**config.mk**
```make
export PLATFORM = ihp-sg13g2
export DESIGN_NAME = branch_history_table_flat
export DESIGN_NICKNAME = d
export VERILOG_FILES = /design/src/rtl/branch_history_table_if.sv /design/src/rtl/branch_history_table.sv /design/src/flat_wrapper.sv
export SDC_FILE = /design/constraint.sdc
export NUM_CORES = 1
export LEC_CHECK = 0
export BUFFER_PORTS_ARGS = -buffer_cell sg13g2_buf_2
export CORE_MARGIN = 25
export CORE_UTILIZATION = 60
export DETAILED_ROUTE_END_ITERATION = 7
export PLACE_DENSITY = 0.84
export SYNTH_ARGS = -nofsm -noshare
export SYNTH_HDL_FRONTEND = slang
export SYNTH_SLANG_ARGS = --single-unit
```
**constraint.sdc**
```tcl
create_clock -name clk -period 2.2 [get_ports clk]
set_input_delay 0 -clock clk [delete_from_list [all_inputs] [get_ports clk]]
set_output_delay 0 -clock clk [all_outputs]
set_load 0.05 [all_outputs]
```
**src/rtl/branch_history_table_if.sv**
```systemverilog
// Prediction-request and training bus of the bimodal branch history table.
// master = fetch/resolve side, slave = the table itself.
interface branch_history_table_if #(
  parameter int unsigned IDX_W = 4,
  parameter int unsigned CNT_W = 16
);

  logic             rd_valid;
  logic [IDX_W-1:0] rd_idx;
  logic             rd_resp;
  logic [1:0]       rd_count;
  logic             rd_taken;

  logic             upd_valid;
  logic [IDX_W-1:0] upd_idx;
  logic             upd_taken;

  logic [CNT_W-1:0] mispred_cnt;

  modport master (
    output rd_valid, rd_idx, upd_valid, upd_idx, upd_taken,
    input  rd_resp, rd_count, rd_taken, mispred_cnt
  );

  modport slave (
    input  rd_valid, rd_idx, upd_valid, upd_idx, upd_taken,
    output rd_resp, rd_count, rd_taken, mispred_cnt
  );

endinterface

```
**src/rtl/branch_history_table.sv**
```systemverilog
// Bimodal predictor: 2**IDX_W two-bit saturating counters, one-cycle read port
// with same-cycle update forwarding, plus a saturating mispredict counter.
module branch_history_table #(
  parameter int unsigned IDX_W = 4,
  parameter int unsigned CNT_W = 16
) (
  input  logic                    clk,
  input  logic                    rst_n,
  branch_history_table_if.slave   bus
);

  localparam int unsigned Depth = 2 ** IDX_W;

  logic [1:0]       cnt_tbl_q [Depth];
  logic [1:0]       cnt_tbl_d [Depth];
  logic [1:0]       upd_cur;
  logic [1:0]       upd_next;
  logic             mispredict;
  logic             rd_fwd;

  logic             rd_resp_q, rd_resp_d;
  logic [1:0]       rd_count_q, rd_count_d;
  logic [CNT_W-1:0] mispred_q, mispred_d;

  // Training: saturating step of the addressed entry
  always_comb begin
    upd_cur  = cnt_tbl_q[bus.upd_idx];
    upd_next = upd_cur;
    if (bus.upd_taken) begin
      if (upd_cur != 2'b11) upd_next = upd_cur + 2'd1;
    end else begin
      if (upd_cur != 2'b00) upd_next = upd_cur - 2'd1;
    end
  end

  always_comb begin
    cnt_tbl_d = cnt_tbl_q;
    if (bus.upd_valid) cnt_tbl_d[bus.upd_idx] = upd_next;
  end

  // Mispredict compares against the pre-update prediction bit
  assign mispredict = bus.upd_valid && (upd_cur[1] != bus.upd_taken);

  always_comb begin
    mispred_d = mispred_q;
    if (mispredict && !(&mispred_q)) mispred_d = mispred_q + CNT_W'(1);
  end

  // Read port; a same-index update this cycle is forwarded to the response
  assign rd_fwd = bus.upd_valid && (bus.upd_idx == bus.rd_idx);

  always_comb begin
    rd_resp_d  = bus.rd_valid;
    rd_count_d = rd_count_q;
    if (bus.rd_valid) rd_count_d = rd_fwd ? upd_next : cnt_tbl_q[bus.rd_idx];
  end

  always_ff @(posedge clk or negedge rst_n) begin
    if (!rst_n) begin
      cnt_tbl_q  <= '{default: 2'b00};
      rd_resp_q  <= 1'b0;
      rd_count_q <= 2'b00;
      mispred_q  <= '0;
    end else begin
      cnt_tbl_q  <= cnt_tbl_d;
      rd_resp_q  <= rd_resp_d;
      rd_count_q <= rd_count_d;
      mispred_q  <= mispred_d;
    end
  end

  assign bus.rd_resp     = rd_resp_q;
  assign bus.rd_count    = rd_count_q;
  assign bus.rd_taken    = rd_count_q[1];
  assign bus.mispred_cnt = mispred_q;

endmodule

```
**src/flat_wrapper.sv**
```systemverilog
// flat-port wrapper written by rule: the top's interface ports become plain ports
module branch_history_table_flat 
#(
  parameter int unsigned IDX_W = 4,
  parameter int unsigned CNT_W = 16
)
  (clk, rst_n, bus_rd_valid, bus_rd_idx, bus_upd_valid, bus_upd_idx, bus_upd_taken, bus_rd_resp, bus_rd_count, bus_rd_taken, bus_mispred_cnt);
  branch_history_table_if #(.IDX_W(IDX_W), .CNT_W(CNT_W)) bus_i ();
  input  logic clk;
  input  logic rst_n;
  input wire logic [$bits(bus_i.rd_valid)-1:0] bus_rd_valid;
  input wire logic [$bits(bus_i.rd_idx)-1:0] bus_rd_idx;
  input wire logic [$bits(bus_i.upd_valid)-1:0] bus_upd_valid;
  input wire logic [$bits(bus_i.upd_idx)-1:0] bus_upd_idx;
  input wire logic [$bits(bus_i.upd_taken)-1:0] bus_upd_taken;
  output wire logic [$bits(bus_i.rd_resp)-1:0] bus_rd_resp;
  output wire logic [$bits(bus_i.rd_count)-1:0] bus_rd_count;
  output wire logic [$bits(bus_i.rd_taken)-1:0] bus_rd_taken;
  output wire logic [$bits(bus_i.mispred_cnt)-1:0] bus_mispred_cnt;
  assign bus_i.rd_valid = bus_rd_valid;
  assign bus_i.rd_idx = bus_rd_idx;
  assign bus_i.upd_valid = bus_upd_valid;
  assign bus_i.upd_idx = bus_upd_idx;
  assign bus_i.upd_taken = bus_upd_taken;
  assign bus_rd_resp = bus_i.rd_resp;
  assign bus_rd_count = bus_i.rd_count;
  assign bus_rd_taken = bus_i.rd_taken;
  assign bus_mispred_cnt = bus_i.mispred_cnt;
  branch_history_table #(.IDX_W(IDX_W), .CNT_W(CNT_W)) u_core (.clk(clk), .rst_n(rst_n), .bus(bus_i));
endmodule
```
==> results of run 1 <==
[final timing paths]
path	slack (ns)	endpoint	cells after the start	from
max	0.70	u_core.bus.mispred_cnt[5]	7	u_core.bus.mispred_cnt[0]
min	0.04	u_core.bus.mispred_cnt[15]	3	bus_upd_valid
max reg2reg	0.70	u_core.bus.mispred_cnt[5]	7	u_core.bus.mispred_cnt[0]
min reg2reg	0.29	u_core.bus.mispred_cnt[3]	1	u_core.bus.mispred_cnt[3]
max in group asynchronous	1.11	u_core.bus.mispred_cnt[15]	5	rst_n
min in group asynchronous	0.36	u_core.cnt_tbl_q[14]	2	rst_n
[cells by family after synthesis]
family / count (synthesis) / share of synthesized area
buffers and inverters: 16 / 0.0324
AND/OR/NAND/NOR: 76 / 0.138
flip-flops: 51 / 0.496
XOR/XNOR: 18 / 0.0519
AO/OA/AOI/OAI: 16 / 0.0338
multiplexers: 51 / 0.247
[synth_stat cells, types with 5 or more instances]
library cell	count	area, sq um
a21o_1	5	63.5
and2_1	6	54.4
buf_2	8	72.6
dfrbpq_1	51	2500
mux2_1	35	635
mux4_1	16	610
nand2_1	10	72.6
nand3_1	9	81.6
nand4_1	8	87.1
nor2_1	14	102
nor2b_1	9	81.6
nor3_1	6	54.4
xnor2_1	16	232
[per-stage QoR]
step	hold slack, ns	cell area, sq um	power (mW)	setup WS (ns)	utilization
after global placement	0.116	5320	2.38	0.709	0.675
after floorplan	0.0322	5030	2.20	0.731	-
after detailed placement	0.117	5320	2.40	0.611	0.675
after global routing	0.0165	5510	2.87	0.572	0.699
final	0.0381	5510	2.75	0.698	0.699
after CTS	0.0217	5510	2.75	0.690	0.699
[worst reg2reg max path, stage delays in order, from the launching register on]
cell      delay (ns)
dfrbpq_1        0.23
and4_1          0.21
nand4_1         0.25
or3_1           0.23
and2_1          0.13
buf_1           0.15
nand4_1         0.09
xnor2_1         0.09
[power by group through the flow]
stage / Combinational (mW) / Sequential (mW) / Clock [mW]
finish: 0.643 / 1.75 / 0.356
global placement: 0.622 / 1.76 / 0
detailed placement: 0.637 / 1.76 / 0
global route: 0.690 / 1.78 / 0.401
CTS: 0.642 / 1.75 / 0.364
floorplan: 0.392 / 1.81 / 0
[area by class of cell]
type	instances	area (sq um)	area share
clock buffer	9	131	0.0237
multi-input combinational	161	2370	0.430
clock inverter	5	27.2	0.00494
timing repair buffer	54	468	0.0849
sequential	51	2500	0.453
inverter	3	16.3	0.00296
[state kept, by name (all words and copies together), names as in the netlist]
register / cells
u_core.bus.mispred_cnt: 16
u_core.cnt_tbl_q: 32
u_core.bus.rd_resp: 1
u_core.bus.rd_count: 2
[metal layers]
layer	GRT usage	vias to the layer above	share of wire
Metal5	0	-	0
Metal4	0.00187	0	0.015
Metal3	0.105	24	0.46
Metal2	0.155	911	0.52
Metal1	-	998	-
[timing repair]
action                                 in CTS  in global routing
endpoints found under the hold margin       5                  0
hold buffers                                2                  0
setup endpoints to repair                   0                  0
==> flow_summary.toml, run 1 <==
[routing]
routedLengthmetal2_mm = 4.65
wl_metal3_mm = 4.09
routed_wl_mm = 8.87
route.antenna.remaining_nets = 0
wl_metal4_microns = 133
drtIter0Drc = 134
vias = 1933
first_pass_iters = 4
drc = 0
via_per_inst = 6.83
wire_per_inst_microns = 31.4

[run]
cap_viol_max_count = 0

[layout]
finalNetCount = 293
fin_cells = 283
num_antenna_cells = 0
final_cell_mix = "dfrbpq_1, mux2_1, buf_2"
nFillCells = 345
syn2layout_area_growth_pct = 9.51
final_common_cell = "dfrbpq_1"
layout-drive-gt1-share = 0.155

[hold_path]
min_path_type = "input port to flip-flop"

[setup_path]
cpMostUsedCell = "nand4_1"
crit_type = "flip-flop to flip-flop"
required_ns = 2.31
critPathMaxStageDelay_ns = 0.25
cp_slowest_cell = "nand4_1"
worstSetupEndpointType = "flip-flop"
crit_chain = "and4_1, nand4_1, or3_1, and2_1, buf_1, nand4_1, xnor2_1"
crit_buf_inv = 1
critical-path-top-delay-family = "simple AND/OR/NAND/NOR gates"
cp_max_fo = 7
arrival_ns = 1.61
cp-start-kind = "flip-flop"

[floorplanning]
die_w_microns = 142
coreArea_sq_um = 7890
io_pins = 33
die_y_microns = 142
taps = 0
die_area_sq_um = 20100
start_util = 0.638
core.rowCount = 23

[sta]
hold_viol_final = 0
min_period_ns = 1.50
slew_viol_final = 0
rsz0062_at_grt = "no"
relSlewSlack = 0.885
worst-slew-pin-transition_ns = 0.289
finalSetupViolCount = 0
drv_fanout = 0
clock.fmax_ghz = 0.666
period_share = 0.683
finClkSkew_ns = 0.00317
fin_setup_tns_ns = 0

[logic_synthesis]
syn-cell-area_sq_um = 5030
synth_cell_types = 27
syn_area_per_cell_sq_um = 22.1
syn_nets = 241
synth_seq_cells = 51
ys.flop_type = "dfrbpq_1"
seq_area_frac_synth = 0.496
yosysWarnings = 1
syn_inst = 228

[clock_network]
clock_latency_ns = 0.24
cts_max_level = 3
cts_tree = "done"
clk_path_buf_depth = 2
cts.clk_slew.worst_paths_ns = 0.05
numClockSinks = 51
cts_resized = 0
numCtsBuffers = 9
clock-root-buffer = "buf_4"
cts_setup_buffers = 0

[power_and_ir_drop]
leakage_nw = 182
power.internal_mw = 2.07
p_switching_uw = 681
p_comb_frac = 0.234
swShare = 0.248
ir_drop_mv = 2.78
powerDensity_nw_per_um2 = 499
p_seq_frac = 0.637
pwr-share-clk = 0.129

[placed_design]
dp.cells = 267
gp_congestion = 0.524
place.port_buffers = 32
place.detailed.hpwl_mm = 7.01

[global_routing]
overflow = 0
first_global_vias = 2051
grt_use_total = 0.0640
antenna_found_initial = 0
grt_pass1_wl_mm = 14.0
grt_max_degree = 9

[run_status]
outcome = "finished, final reports clean"
Note: power is estimated with default switching activity, not from simulation.
==> run 2: changes to the inputs <==
--- a/config.mk
+++ b/config.mk
@@ -7,9 +7,9 @@
 export LEC_CHECK = 0
 export BUFFER_PORTS_ARGS = -buffer_cell sg13g2_buf_2
 export CORE_MARGIN = 25
-export CORE_UTILIZATION = 60
+export CORE_UTILIZATION = 58
 export DETAILED_ROUTE_END_ITERATION = 7
-export PLACE_DENSITY = 0.84
+export PLACE_DENSITY = 0.81
 export SYNTH_ARGS = -nofsm -noshare
 export SYNTH_HDL_FRONTEND = slang
 export SYNTH_SLANG_ARGS = --single-unit
==> constraint.sdc (replaced) <==
create_clock -name clk -period 1.5 [get_ports clk]
set_input_delay 0 -clock clk [delete_from_list [all_inputs] [get_ports clk]]
set_output_delay 0 -clock clk [all_outputs]
set_load 0.05 [all_outputs]
==> run 2 against run 1 <==
Effect of this change:
- via count up 2.2%
- critical path depth up 1
- clock power up 47%
- combinational power up 55%
- sequential share of layout area down 0.79 points
- sequential power up 46%
- fmax up 2.6%
- hold slack worse by 0.026 ns
- flip-flop and latch count unchanged
- non-clock buffer count up 6
- setup slack worse by 0.66 ns
- first-iteration DRC count down 4.5%
- critical endpoint is now u_core.bus.mispred_cnt[1]
==> flow_summary.toml, run 2 (same netlist as run 1, synthesis figures left out) <==
[clock_network]
numClockSinks = 51
clk_path_buf_depth = 2
cts_max_level = 3
clock-root-buffer = "buf_4"
cts_tree = "done"
cts.clk_slew.worst_paths_ns = 0.05
clock_latency_ns = 0.23
numCtsBuffers = 9

[layout]
layout-drive-gt1-share = 0.187
final_cell_mix = "dfrbpq_1, buf_2, mux2_1"
final_area_sq_um = 5610
num_antenna_cells = 0
syn2layout_area_growth_pct = 11.5
finalNetCount = 299
top_register = "u_core.cnt_tbl_q"
largest_reg_flops = 32
fin_cells = 289
final_common_cell = "dfrbpq_1"

[sta]
drv_fanout = 0
finClkSkew_ns = 0.00530
min_period_ns = 1.46
finalSetupViolCount = 0
slew_viol_final = 0
relSlewSlack = 0.891
clock.fmax_ghz = 0.683
hold_viol_final = 0
period_share = 0.976
whs_ns = 0.0124
fin_setup_tns_ns = 0
worst-slew-pin-transition_ns = 0.273

[floorplanning]
die_y_microns = 143
die_area_sq_um = 20500
core.rowCount = 24
coreArea_sq_um = 8400
taps = 0
die_w_microns = 143
start_util = 0.599
io_pins = 33

[placed_design]
dp.cells = 273
place.port_buffers = 32
place.detailed.hpwl_mm = 6.92
gp_congestion = 0.494
postPlaceCellArea_sq_um = 5420

[run_status]
outcome = "finished, final reports clean"

[setup_path]
cp_slowest_cell = "dfrbpq_1"
crit_type = "flip-flop to flip-flop"
cp-start-kind = "flip-flop"
crit_chain = "and4_2, nand4_1, buf_4, or3_1, and2_1, buf_2, nand3_1, xnor2_1"
critPathMaxStageDelay_ns = 0.24
required_ns = 1.59
worstSetupEndpointType = "flip-flop"
cp_max_fo = 6
arrival_ns = 1.56

[global_routing]
overflow = 0
first_global_vias = 2063
grt_pass1_wl_mm = 13.6
antenna_found_initial = 0
grt_use_total = 0.0605
grt_max_degree = 9

[hold_path]
min_path_type = "input port to async pin"

[routing]
via_per_inst = 6.83
first_pass_iters = 4
drtIter0Drc = 128
route.antenna.remaining_nets = 0
vias = 1975
drc = 0
routed_wl_mm = 8.83
wire_per_inst_microns = 30.5

[run]
cap_viol_max_count = 0

[power_and_ir_drop]
powerDensity_nw_per_um2 = 726
leakage_nw = 212
ir_drop_mv = 5.50
power.total_mw = 4.08
-- run 2: cell type report --
type                            count  area (sq um)
Clock inverter                      5          27.2
Fill cell                         374          2790
Multi-Input combinational cell    161          2380
Sequential cell                    51          2500
Timing Repair Buffer               60           564
Inverter                            3          16.3
Clock buffer                        9           131
-- run 2: worst paths after layout --
| check | start | to | slack, ns | cells past startpoint |
|---|---|---|---|---|
| max in group asynchronous | rst_n | u_core.cnt_tbl_q[28] | 0.97 | 3 |
| worst min-delay path | rst_n | u_core.cnt_tbl_q[0] | 0.01 | 1 |
| worst max-delay path | u_core.bus.mispred_cnt[1] | u_core.bus.mispred_cnt[1] | 0.04 | 8 |
| worst max register to register | u_core.bus.mispred_cnt[1] | u_core.bus.mispred_cnt[1] | 0.04 | 8 |
| min in group clk | bus_upd_valid | u_core.bus.mispred_cnt[15] | 0.02 | 3 |
| worst min register to register | u_core.bus.mispred_cnt[3] | u_core.bus.mispred_cnt[3] | 0.31 | 1 |
-- run 2: layer usage --
| metal | routed length [microns] | global-route usage | up-vias |
|---|---|---|---|
| Metal5 | 4 | 0 | - |
| Metal4 | 281 | 0.000689 | 2 |
| Metal3 | 4160 | 0.0985 | 46 |
| Metal2 | 4390 | 0.149 | 923 |
| Metal1 | - | - | 1004 |
-- run 2: where the power goes --
part | internal (mW) | switching [mW] | total, mW
combinational | 0.504 | 0.490 | 0.994
clock | 0.231 | 0.290 | 0.522
sequential | 2.34 | 0.217 | 2.56
-- run 2: critical path: cells and delay by family (launching register included) --
kind | cells | cell delay (ns)
XOR/XNOR | 1 | 0.11
buffers and inverters | 2 | 0.23
flip-flops | 1 | 0.24
AND/OR/NAND/NOR | 5 | 0.73
-- run 2: metrics by stage --
step            util  setup WS [ns]
6_report       0.668         0.0360
5_1_grt        0.668        -0.0295
4_1_cts        0.666         0.0196
3_5_place_dp   0.645         0.0476
3_3_place_gp   0.645         0.0651
2_1_floorplan      -         0.0309
-- run 2: timing repair --
action	4_1_cts	5_1_grt
setup buffers	0	1
setup endpoints to repair	0	8
hold endpoints to repair	1	0
gates resized for setup	0	1
hold buffers	1	0
==> run 3: changes to the inputs <==
--- a/config.mk
+++ b/config.mk
@@ -5,11 +5,12 @@
 export SDC_FILE = /design/constraint.sdc
 export NUM_CORES = 1
 export LEC_CHECK = 0
+export ABC_AREA = 1
 export BUFFER_PORTS_ARGS = -buffer_cell sg13g2_buf_2
 export CORE_MARGIN = 25
-export CORE_UTILIZATION = 58
+export CORE_UTILIZATION = 59
 export DETAILED_ROUTE_END_ITERATION = 7
-export PLACE_DENSITY = 0.81
+export PLACE_DENSITY = 0.82
 export SYNTH_ARGS = -nofsm -noshare
 export SYNTH_HDL_FRONTEND = slang
 export SYNTH_SLANG_ARGS = --single-unit
==> run 3 against run 2 <==
Effect of this change:
- synthesized cell count is 63% higher
- power is 12% lower
- setup slack lost 0.029 ns
- hold slack gained 0.066 ns
- sequential share of layout area is 3.5 points lower
- clock skew increased by 0.0012 ns
- fmax shrank 2.0%
==> flow_summary.toml, run 3 <==
[logic_synthesis]
syn_nets = 384
synth_top_cell_area_share = 0.476
syn_area_per_cell_sq_um = 14.1
synth_cell_types = 25
syn_inst = 371
seq_area_frac_synth = 0.476
synth_area_leader_cell = "dfrbpq_1"
yosysWarnings = 1
syn-cell-area_sq_um = 5250
synth_most_common_cell = "nand2_1"
synth_seq_cells = 51
netlist_top_cells_count = "nand2_1, dfrbpq_1, o21ai_1"
synth_area_leaders = "dfrbpq_1, nand2_1, o21ai_1"
ys.flop_type = "dfrbpq_1"

[sta]
drv_fanout = 0
fin_ws_ns = 0.00657
hold_viol_final = 0
finClkSkew_ns = 0.00652
finalSetupViolCount = 0
relSlewSlack = 0.849
clock.fmax_ghz = 0.670
worst-slew-pin-transition_ns = 0.379
slew_viol_final = 0
period_share = 0.996
fin_setup_tns_ns = 0
whs_ns = 0.0779
rsz0062_at_grt = "yes"
min_period_ns = 1.49

[global_routing]
antenna_found_initial = 0
grt_pass1_wl_mm = 16.5
first_global_vias = 2703
grt_use_total = 0.0669
grt_max_degree = 9
overflow = 0

[floorplanning]
start_util = 0.618
io_pins = 33
taps = 0
die_area_sq_um = 20800
die_w_microns = 144
die_y_microns = 144
core.rowCount = 24
coreArea_sq_um = 8490

[power_and_ir_drop]
ir_drop_mv = 9.16
leakage_nw = 181
powerDensity_nw_per_um2 = 586
power.total_mw = 3.58

[clock_network]
numClockSinks = 51
numCtsBuffers = 9
cts.clk_slew.worst_paths_ns = 0.05
clk_path_buf_depth = 2
cts_max_level = 3
clock-root-buffer = "buf_4"
clock_latency_ns = 0.23
cts_tree = "done"

[layout]
utilization = 0.720
top_register = "u_core.cnt_tbl_q"
layout-drive-gt1-share = 0.186
final_common_cell = "nand2_1"
num_antenna_cells = 0
final_cell_mix = "nand2_1, o21ai_1, dfrbpq_1"
finalNetCount = 468
syn2layout_area_growth_pct = 16.5
largest_reg_flops = 32

[routing]
first_pass_iters = 4
routedLengthmetal2_mm = 5.52
wire_per_inst_microns = 22.8
vias = 2836
drc = 0
route.antenna.remaining_nets = 0
drtIter0Drc = 262
via_per_inst = 6.19
routed_wl_mm = 10.4
wl_metal4_microns = 662
wl_metal3_mm = 4.25

[setup_path]
cp_slowest_cell = "dfrbpq_2"
cpMostUsedCell = "nor3_2"
crit_chain = "nand2_2, nor3_2, nand4_1, nor3_2, nand3_1, nor3_2, nand3_1, buf_1, nand2_2, buf_8, nand2_1, nand2_1"
critPathMaxStageDelay_ns = 0.20
worstSetupEndpointType = "flip-flop"
required_ns = 1.61
cp-start-kind = "flip-flop"
crit_type = "flip-flop to flip-flop"
arrival_ns = 1.61
cp_max_fo = 8

[run_status]
outcome = "finished, final reports clean"

[placed_design]
place.port_buffers = 32
pre_cts_slack_ns = -0.0612
gp_congestion = 0.471
place.detailed.hpwl_mm = 8.04

[run]
cap_viol_max_count = 0

[hold_path]
min_path_type = "input port to flip-flop"
-- run 3: cell count changes in the layout (fill, tap and decap cells not counted), sizes merged, moves of 15 or more --
| cell | previous run | this run |
|---|---|---|
| mux4 | 16 | 0 |
| nand2b | 4 | 19 |
| inv | 8 | 35 |
| o21ai | 4 | 48 |
| nand3 | 9 | 35 |
| mux2 | 35 | 1 |
| nand2 | 12 | 96 |
| buf | 68 | 92 |
-- run 3: layout make-up --
type                    count  area (sq um)
multi-input cells         278          2550
flip-flops and latches     51          2510
fillers                   407          2380
repair buffers             85           738
inverters                  30           163
clock buffers               9           131
clock inverters             5          27.2
-- run 3: power by group --
part | switching (mW) | total, mW | internal, mW
Combinational | 0.467 | 0.755 | 0.288
Sequential | 0.130 | 2.31 | 2.18
Clock | 0.282 | 0.513 | 0.231
-- run 3: critical path, delay by kind of cell, from the launching register on --
family        cells  cell delay, ns
flops             1            0.20
buf+inv           2            0.21
simple gates     10            0.97
-- run 3: timing repair --
item	in CTS	in global routing
pin swaps	0	2
setup buffers	3	6
hold buffers	2	0
gates resized for setup	1	20
endpoints found under the setup margin	8	16
endpoints found under the hold margin	7	0
-- run 3: path summary, 6_finish.rpt --
kind	slack, ns	start	endpoint	depth (start not counted)
min reg2reg	0.30	u_core.bus.mispred_cnt[8]	u_core.bus.mispred_cnt[8]	2
min in group asynchronous	0.35	rst_n	u_core.bus.mispred_cnt[13]	2
min	0.08	bus_upd_valid	u_core.cnt_tbl_q[15]	3
max in group asynchronous	0.62	rst_n	u_core.bus.rd_count[1]	4
max	0.007	u_core.bus.mispred_cnt[0]	u_core.bus.mispred_cnt[2]	12
max reg2reg	0.007	u_core.bus.mispred_cnt[0]	u_core.bus.mispred_cnt[2]	12
-- run 3: logic make-up after synthesis --
logic type             share of synthesized area
AND/OR/NAND/NOR                            0.294
buffers and inverters                     0.0512
multiplexers                             0.00346
AO/OA/AOI/OAI                              0.152
flip-flops                                 0.476
XOR/XNOR                                  0.0221
-- run 3: metrics by stage --
step	cells	cell area (sq um)
floorplan	371	5260
global placement	433	5780
detailed placement	433	5780
CTS	452	6000
global route	458	6110
finish	458	6110
-- run 3: per-layer routing --
metal / GRT usage / part of all wire
Metal5: 0 / 0
Metal4: 0.00279 / 0.063
Metal3: 0.0967 / 0.41
Metal2: 0.178 / 0.53
